--- src/rtl/adc_arb_pkg.sv ---
// Shared definitions for the ADC readout arbiter: FSM state encoding,
// channel count and one-hot grant constants.
package adc_arb_pkg;

   localparam int N_CHAN = 2;

   // Encoding is visible on OUT_State, so the values are fixed.
   typedef enum logic [1:0] {
      S_IDLE    = 2'b00,
      S_SETTLE  = 2'b01,
      S_CONVERT = 2'b10,
      S_DONE    = 2'b11
   } state_t;

   localparam logic [N_CHAN-1:0] GNT_NONE = 2'b00;
   localparam logic [N_CHAN-1:0] GNT_CH0  = 2'b01;
   localparam logic [N_CHAN-1:0] GNT_CH1  = 2'b10;

endpackage

--- src/rtl/adc_arb_picker.sv ---
// Combinational arbitration for the two readout channels.
// Build option: ADC_ARB_FIXED_PRIO_EN selects fixed priority (channel 0
// always wins, last-served pointer ignored); default is round-robin.
module adc_arb_picker
   import adc_arb_pkg::*;
(
   input  logic [N_CHAN-1:0] req_i,
   input  logic              last_served_i,  // 1: channel 1 was served last
   output logic [N_CHAN-1:0] winner_o
);

`ifdef ADC_ARB_FIXED_PRIO_EN
   // Pointer has no meaning with fixed priority.
   logic unused_last_served;
   assign unused_last_served = last_served_i;

   // Channel 0 always wins when both are requesting.
   always_comb begin
      winner_o = GNT_NONE;
      if (req_i[0]) begin
         winner_o = GNT_CH0;
      end else if (req_i[1]) begin
         winner_o = GNT_CH1;
      end
   end
`else
   // Round-robin: a lone requester wins, contention goes to the channel
   // that was not served last.
   always_comb begin
      winner_o = GNT_NONE;
      unique case (req_i)
         2'b01:   winner_o = GNT_CH0;
         2'b10:   winner_o = GNT_CH1;
         2'b11:   winner_o = last_served_i ? GNT_CH0 : GNT_CH1;
         default: winner_o = GNT_NONE;
      endcase
   end
`endif

endmodule

--- src/rtl/adc_readout_arbiter.sv ---
// Shares one ADC between two pixel-row readout channels. A granted row is
// held through a settle window, the ADC is started with a one-cycle pulse,
// the result (or a timeout) is captured and returned with a per-channel ack.
// Build option: ADC_ARB_FIXED_PRIO_EN (see adc_arb_picker).
//
// Handshake: IN_Req[c] is a level held until OUT_Ack[c] pulses for one
// cycle; the requester drops it the cycle after. A request still high in
// IDLE counts as a new request. Withdrawing a request mid-transaction does
// not abort it. OUT_Data is valid while OUT_Ack != 0 and held otherwise.
module adc_readout_arbiter
   import adc_arb_pkg::*;
#(
   parameter int DATA_W         = 8,
   parameter int SETTLE_CYCLES  = 2,
   parameter int TIMEOUT_CYCLES = 15
) (
   input  logic              IN_Clock,
   input  logic              IN_Reset,
   input  logic [N_CHAN-1:0] IN_Req,
   input  logic              IN_ADC_Ready,
   input  logic [DATA_W-1:0] IN_ADC_Data,
   output logic [N_CHAN-1:0] OUT_Grant,
   output logic              OUT_ADC_Start,
   output logic [N_CHAN-1:0] OUT_Ack,
   output logic [DATA_W-1:0] OUT_Data,
   output logic              OUT_Timeout,
   output logic [1:0]        OUT_State
);

   localparam int SET_W = $clog2(SETTLE_CYCLES + 1);
   localparam int TMO_W = $clog2(TIMEOUT_CYCLES + 1);

   // Settle counter runs 0..SETTLE_CYCLES-1, one value per settle cycle.
   localparam logic [SET_W-1:0] SET_LAST = SET_W'(SETTLE_CYCLES - 1);
   // Timeout counter is 0 in the start cycle, then k in post-start cycle k.
   localparam logic [TMO_W-1:0] TMO_LAST = TMO_W'(TIMEOUT_CYCLES);
   localparam logic [TMO_W-1:0] TMO_ONE  = TMO_W'(1);

   state_t              state_q, state_d;
   logic [N_CHAN-1:0]   grant_q, grant_d;
   logic [SET_W-1:0]    set_cnt_q, set_cnt_d;
   logic [TMO_W-1:0]    tmo_cnt_q, tmo_cnt_d;
   logic [DATA_W-1:0]   data_q, data_d;
   logic                tmo_flag_q, tmo_flag_d;
   logic                last_q, last_d;
   logic [N_CHAN-1:0]   pick;

   adc_arb_picker u_picker (
      .req_i         (IN_Req),
      .last_served_i (last_q),
      .winner_o      (pick)
   );

   // State and datapath registers; reset drops the grant immediately.
   always_ff @(posedge IN_Clock or negedge IN_Reset) begin
      if (!IN_Reset) begin
         state_q    <= S_IDLE;
         grant_q    <= GNT_NONE;
         set_cnt_q  <= '0;
         tmo_cnt_q  <= '0;
         data_q     <= '0;
         tmo_flag_q <= 1'b0;
         last_q     <= 1'b1;   // channel 0 wins the first contention
      end else begin
         state_q    <= state_d;
         grant_q    <= grant_d;
         set_cnt_q  <= set_cnt_d;
         tmo_cnt_q  <= tmo_cnt_d;
         data_q     <= data_d;
         tmo_flag_q <= tmo_flag_d;
         last_q     <= last_d;
      end
   end

   // Next-state logic and the strobe outputs decoded from the current state.
   always_comb begin
      state_d       = state_q;
      grant_d       = grant_q;
      set_cnt_d     = set_cnt_q;
      tmo_cnt_d     = tmo_cnt_q;
      data_d        = data_q;
      tmo_flag_d    = tmo_flag_q;
      last_d        = last_q;
      OUT_ADC_Start = 1'b0;
      OUT_Ack       = GNT_NONE;
      OUT_Timeout   = 1'b0;

      unique case (state_q)
         S_IDLE: begin
            if (IN_Req != GNT_NONE) begin
               grant_d   = pick;
               set_cnt_d = '0;
               state_d   = S_SETTLE;
            end
         end

         S_SETTLE: begin
            if (set_cnt_q == SET_LAST) begin
               tmo_cnt_d  = '0;
               tmo_flag_d = 1'b0;
               state_d    = S_CONVERT;
            end else begin
               set_cnt_d = set_cnt_q + 1'b1;
            end
         end

         S_CONVERT: begin
            if (tmo_cnt_q == '0) begin
               // Start cycle: Ready from a previous conversion is ignored.
               OUT_ADC_Start = 1'b1;
               tmo_cnt_d     = TMO_ONE;
            end else if (IN_ADC_Ready) begin
               data_d  = IN_ADC_Data;
               state_d = S_DONE;
            end else if (tmo_cnt_q == TMO_LAST) begin
               data_d     = '0;
               tmo_flag_d = 1'b1;
               state_d    = S_DONE;
            end else begin
               tmo_cnt_d = tmo_cnt_q + 1'b1;
            end
         end

         S_DONE: begin
            OUT_Ack     = grant_q;
            OUT_Timeout = tmo_flag_q;
            last_d      = grant_q[1];
            grant_d     = GNT_NONE;
            set_cnt_d   = '0;
            tmo_cnt_d   = '0;
            state_d     = S_IDLE;
         end

         default: begin
            grant_d = GNT_NONE;
            state_d = S_IDLE;
         end
      endcase
   end

   assign OUT_Grant = grant_q;
   assign OUT_Data  = data_q;
   assign OUT_State = state_q;

endmodule
--- config.mk ---
export PLATFORM = ihp-sg13g2
export DESIGN_NAME = adc_readout_arbiter
export DESIGN_NICKNAME = d
export VERILOG_FILES = /design/src/rtl/adc_arb_pkg.sv /design/src/rtl/adc_arb_picker.sv /design/src/rtl/adc_readout_arbiter.sv
export SDC_FILE = /design/constraint.sdc
export NUM_CORES = 1
export LEC_CHECK = 0
export ABC_AREA = 1
export BUFFER_PORTS_ARGS = -buffer_cell sg13g2_buf_2
export CORE_UTILIZATION = 30
export CTS_CLUSTER_SIZE = 6
export DETAILED_ROUTE_END_ITERATION = 6
export GPL_TIMING_DRIVEN = 1
export PLACE_DENSITY = 0.53
export SLEW_MARGIN = 0
export SYNTH_ARGS = -nofsm -noshare
export SYNTH_HDL_FRONTEND = slang
export SYNTH_SLANG_ARGS = --single-unit
--- constraint.sdc ---
create_clock -name IN_Clock -period 2.2 [get_ports IN_Clock]
set_input_delay 0.66 -clock IN_Clock [delete_from_list [all_inputs] [get_ports IN_Clock]]
set_output_delay 0.66 -clock IN_Clock [all_outputs]
set_load 0.01 [all_outputs]
==> results of run 1 <==
==> sequential cells by signal (all words and copies together), names as in the netlist <==
signal,flops
OUT_Data,8
OUT_Grant,2
OUT_State,2
last_q,1
set_cnt_q,2
tmo_cnt_q,4
tmo_flag_q,1
==> cell families after synthesis <==
kind of cell | after synthesis | share of synthesized area
AO/OA/AOI/OAI | 5 | 0.0252
buffers and inverters | 12 | 0.0444
flip-flops | 20 | 0.545
AND/OR/NAND/NOR | 86 | 0.385
==> critical path: stages (launching register included) <==
cell and delay [ps]:
dfrbpq_1 250, inv_4 50, nor2_2 110, nor2b_1 160, buf_2 110
==> Yosys cell counts (all sizes together) <==
cell type	n
a21oi	2
and2	1
buf	1
dfrbpq	20
inv	11
nand2	44
nand3	14
nand4	1
nor2	17
nor2b	5
nor3	4
o21ai	3
==> power by group through the flow <==
stage	clock [uW]	combinational, uW	sequential (uW)
final	161	333	711
after global placement	0	335	717
after CTS	167	340	713
after floorplan	0	182	727
after detailed placement	0	339	718
after global routing	181	382	720
==> cell type report <==
type,count,area share
Clock buffer,5,0.0338
Inverter,11,0.0330
Multi-Input combinational cell,91,0.344
Sequential cell,20,0.457
Timing Repair Buffer,32,0.132
==> cell usage in the layout, fill, tap and decap left out <==
cell type and count:
and2_1 1, a21oi_1 2, o21ai_1 3, nand3_1 14, nor2_2 1, dfrbpq_1 20
nand2_2 3, nor2b_2 2, buf_2 28, nor2_1 16, inv_1 9, nand4_1 1
nand2_1 41, buf_4 5, nor3_1 4, inv_4 2, nor2b_1 3, buf_1 4
==> metal layers <==
layer	global-route usage	up-vias	share of wire
Metal4	0	0	0.016
Metal1	-	482	-
Metal2	0.0978	384	0.57
Metal5	0	-	0
Metal3	0.0595	13	0.41
==> metrics by stage <==
step	utilization	worst slack (ps)	total power [uW]
after global placement	0.357	731	1050
after floorplan	-	883	910
final	0.369	665	1200
after detailed placement	0.357	685	1060
after CTS	0.369	647	1220
after global routing	0.369	589	1280
==> worst paths after layout <==
check / start / end / slack, ps / cells past startpoint
min: set_cnt_q[1] / set_cnt_q[1] / 280 / 1
max: OUT_State[1] / OUT_ADC_Start / 670 / 4
max in group asynchronous: IN_Reset / OUT_State[0] / 1180 / 2
min in group asynchronous: IN_Reset / OUT_Data[6] / 720 / 1
max reg2reg: OUT_State[1] / OUT_Data[5] / 1030 / 8
min reg2reg: set_cnt_q[1] / set_cnt_q[1] / 280 / 1
==> impl_metrics.py, run 1 <==
metrics = {
    "cells_and_area": {
        "final_area_mm2": 0.00214,
        "multi_input_area_um2": 738,
        "fin_nets": 174,
        "drive_above_1_share": 0.258,
        "antenna_cells": 0,
        "areaGrowthSynthToFinish_pct": 19.3,
        "finalNonFillerCells": 159,
        "seqCellArea_um2": 980,
        "final.fill_count": 392,
    },
    "drt": {
        "wl_metal3_mm": 1.40,
        "remaining_drc_errors": 0,
        "via_per_inst": 5.53,
        "wl_per_cell_um": 21.3,
        "dr_total_vias": 879,
        "drt_pass1_iterations": 4,
        "wl_metal4_um": 55,
        "antenna_left": 0,
        "wirelength_mm": 3.39,
        "metal2Wirelength_mm": 1.93,
        "drt-initial-drc-count": 49,
    },
    "clock_network": {
        "htree_levels": 2,
        "cts_root_buf": "buf_4",
        "cts_made_buffers": 5,
        "cts_hold_buf": 0,
        "cts.clk_slew.worst_paths_ps": 40,
        "cts_setup_buffers": 0,
        "cts_sinks": 20,
        "cts_max_path_buffers": 2,
        "cts_resized": 0,
        "cts_tree": "built",
        "insertion_delay_ps": 180,
    },
    "synth": {
        "synth_area_leader_cell": "dfrbpq_1",
        "syn-cell-area_mm2": 0.00180,
        "avgSynthCellArea_um2": 14.6,
        "ys_warn_count": 1,
        "synthCells": 123,
        "synth_area_leaders": "dfrbpq_1 54%, nand2_1 17%, nand3_1 7.1%, nor2_1 6.5%, inv_1 2.7%",
        "synth-seq-area-share": 0.545,
        "syn-num-nets": 136,
        "netlist.area_leader.share": 0.545,
        "synth.distinct_cells": 16,
        "synth_seq_cells": 20,
    },
    "placement": {
        "placedInstanceArea_mm2": 0.00207,
        "place_congestion": 0.455,
        "placedCellCount": 154,
        "portBuffers": 28,
        "dp_hpwl_mm": 2.81,
    },
    "job": {
        "max_cap_violations": 0,
    },
    "global_routing": {
        "grt_usage": 0.0382,
        "grt_pass1_vias": 868,
        "grt_first_pass_wirelength_mm": 5.19,
        "antenna_found_initial": 0,
        "grt_max_degree": 9,
        "gr-total-overflow": 0,
    },
    "timing": {
        "setup_viol": 0,
        "maxSlewHeadroom": 0.911,
        "hold_violations": 0,
        "whs_ps": 284,
        "fmax_mhz": 652,
        "rsz0062_at_grt": "no",
        "worst_pin_slew_ps": 223,
        "slew_violations": 0,
        "tns_ps": 0,
        "finalCritPeriodShare": 0.698,
        "skew_ps": 3.23,
        "drv_fanout": 0,
        "min_period_ps": 1530,
    },
    "critical_path": {
        "cp_max_fo": 6,
        "start_kind": "flip-flop",
        "crit_arrival_ps": 870,
        "path_class": "flip-flop to primary output",
        "crit_path_end_kind": "primary output",
        "critPathRequiredTime_ps": 1540,
    },
    "pwr": {
        "seq_power_share": 0.590,
        "p_clk_frac": 0.133,
        "p_sw_uw": 321,
        "switching_share": 0.266,
        "p_leak_uw": 0.234,
        "powerDensity_mw_per_mm2": 562,
        "ir_worst_vdd_uv": 4210,
        "p_int_uw": 884,
        "combPwrFrac": 0.276,
    },
    "die": {
        "die_h_um": 112,
        "row_count": 20,
        "io_pins": 29,
        "core_area_mm2": 0.00581,
        "tap_cells": 0,
        "initial_core_util": 0.310,
        "dieArea_mm2": 0.0126,
        "die_w_um": 112,
    },
    "hold_path": {
        "hold_path_class": "flip-flop to flip-flop",
    },
    "status": {
        "status": "finished, final reports clean",
    },
}
Power figures use the tool's default switching activity.
==> run 2: changes to the inputs <==
Clock period 2.2 ns to 1.5 ns, I/O delays scaled along.
==> impl_metrics.py, run 2 (synthesis results as in run 1) <==
metrics = {
    "critical_path": {
        "path_class": "flip-flop to primary output",
        "critPathRequiredTime_ps": 1050,
        "crit_path_end_kind": "primary output",
        "crit_arrival_ps": 870,
        "cp_max_fo": 6,
        "start_kind": "flip-flop",
    },
    "clock_network": {
        "insertion_delay_ps": 190,
        "cts_sinks": 20,
        "htree_levels": 2,
        "cts_max_path_buffers": 2,
        "cts_made_buffers": 5,
        "cts_setup_buffers": 0,
        "cts.clk_slew.worst_paths_ps": 40,
        "cts_hold_buf": 0,
        "cts_root_buf": "buf_4",
        "cts_resized": 0,
        "cts_tree": "built",
    },
    "die": {
        "io_pins": 29,
        "initial_core_util": 0.310,
        "dieArea_mm2": 0.0126,
        "row_count": 20,
        "die_w_um": 112,
        "tap_cells": 0,
        "die_h_um": 112,
        "core_area_mm2": 0.00581,
    },
    "job": {
        "max_cap_violations": 0,
    },
    "timing": {
        "setup_viol": 0,
        "finalCritPeriodShare": 0.878,
        "hold_violations": 0,
        "drv_fanout": 0,
        "min_period_ps": 1320,
        "slew_violations": 0,
        "tns_ps": 0,
        "fmax_mhz": 759,
        "worst_pin_slew_ps": 206,
        "skew_ps": 1.39,
        "maxSlewHeadroom": 0.918,
        "rsz0062_at_grt": "no",
    },
    "hold_path": {
        "hold_path_class": "flip-flop to flip-flop",
    },
    "global_routing": {
        "antenna_found_initial": 0,
        "grt_pass1_vias": 934,
        "grt_usage": 0.0400,
        "grt_max_degree": 9,
        "gr-total-overflow": 0,
        "grt_first_pass_wirelength_mm": 5.49,
    },
    "drt": {
        "remaining_drc_errors": 0,
        "dr_total_vias": 881,
        "wirelength_mm": 3.41,
        "via_per_inst": 5.51,
        "antenna_left": 0,
        "drt-initial-drc-count": 31,
        "drt_pass1_iterations": 4,
        "wl_per_cell_um": 21.3,
    },
    "cells_and_area": {
        "drive_above_1_share": 0.256,
        "layout_commonest_cell": "nand2_1",
        "areaGrowthSynthToFinish_pct": 19.7,
        "final.fill_count": 399,
        "largest_reg_flops": 8,
        "antenna_cells": 0,
        "fin_nets": 175,
        "layout_common_cells": "41 x nand2_1, 28 x buf_2, 20 x dfrbpq_1, 16 x nor2_1, 14 x nand3_1",
    },
    "placement": {
        "dp_hpwl_mm": 2.82,
        "place_congestion": 0.455,
        "portBuffers": 28,
    },
    "pwr": {
        "seq_power_share": 0.589,
        "p_leak_uw": 0.232,
        "powerDensity_mw_per_mm2": 822,
        "ir_worst_vdd_uv": 3000,
        "p_int_uw": 1300,
        "p_clk_frac": 0.134,
        "finalPower_uw": 1770,
        "p_sw_uw": 473,
        "switching_share": 0.267,
        "combPwrFrac": 0.277,
    },
    "status": {
        "status": "finished, final reports clean",
    },
}
run 2: power groups by stage:
| stage | clock network [uW] | logic, uW | registers [uW] |
|---|---|---|---|
| finish | 238 | 490 | 1040 |
| global route | 266 | 558 | 1060 |
| CTS | 247 | 500 | 1050 |
| detailed placement | 0 | 498 | 1050 |
| global placement | 0 | 494 | 1050 |
| floorplan | 0 | 268 | 1070 |
run 2: metrics by stage:
stage	hold slack [ps]	area (um2)	utilization	setup slack, ps	instances
5_1_grt	296	2150	0.371	96.4	160
3_5_place_dp	275	2080	0.358	191	155
2_1_floorplan	258	1800	-	393	123
6_report	283	2150	0.371	182	160
4_1_cts	288	2150	0.371	167	160
3_3_place_gp	266	2080	0.358	241	155
run 2: layer usage:
layer | routed length (um) | share of wire | vias up | GRT usage
Metal1 | - | - | 482 | -
Metal2 | 1980 | 0.58 | 389 | 0.107
Metal3 | 1370 | 0.40 | 10 | 0.0592
Metal4 | 54 | 0.016 | 0 | 0
Metal5 | 0 | 0 | - | 0
run 2: path summary, 6_finish.rpt:
| path | depth (start not counted) | to | slack (ps) | startpoint |
|---|---|---|---|---|
| worst max-delay path | 4 | OUT_ADC_Start | 180 | OUT_State[1] |
| worst min-delay path | 1 | set_cnt_q[1] | 280 | set_cnt_q[1] |
| worst max register to register | 9 | OUT_Data[1] | 320 | OUT_State[0] |
| worst min register to register | 1 | set_cnt_q[1] | 280 | set_cnt_q[1] |
| max in group asynchronous | 2 | OUT_State[0] | 750 | IN_Reset |
| min in group asynchronous | 1 | OUT_Data[6] | 480 | IN_Reset |
run 2: worst max-delay path, cell delays in order (launching register included):
cell	delay (ps)
dfrbpq_1	250
inv_4	50
nor2_2	120
nor2b_1	160
buf_2	110
run 2: final cells by class:
| type | count | area [um2] | share of cell area |
|---|---|---|---|
| repair buffers | 33 | 290 | 0.135 |
| flip-flops and latches | 20 | 980 | 0.455 |
| clock buffers | 5 | 72.6 | 0.0337 |
| inverters | 11 | 70.8 | 0.0329 |
| multi-input cells | 91 | 738 | 0.343 |
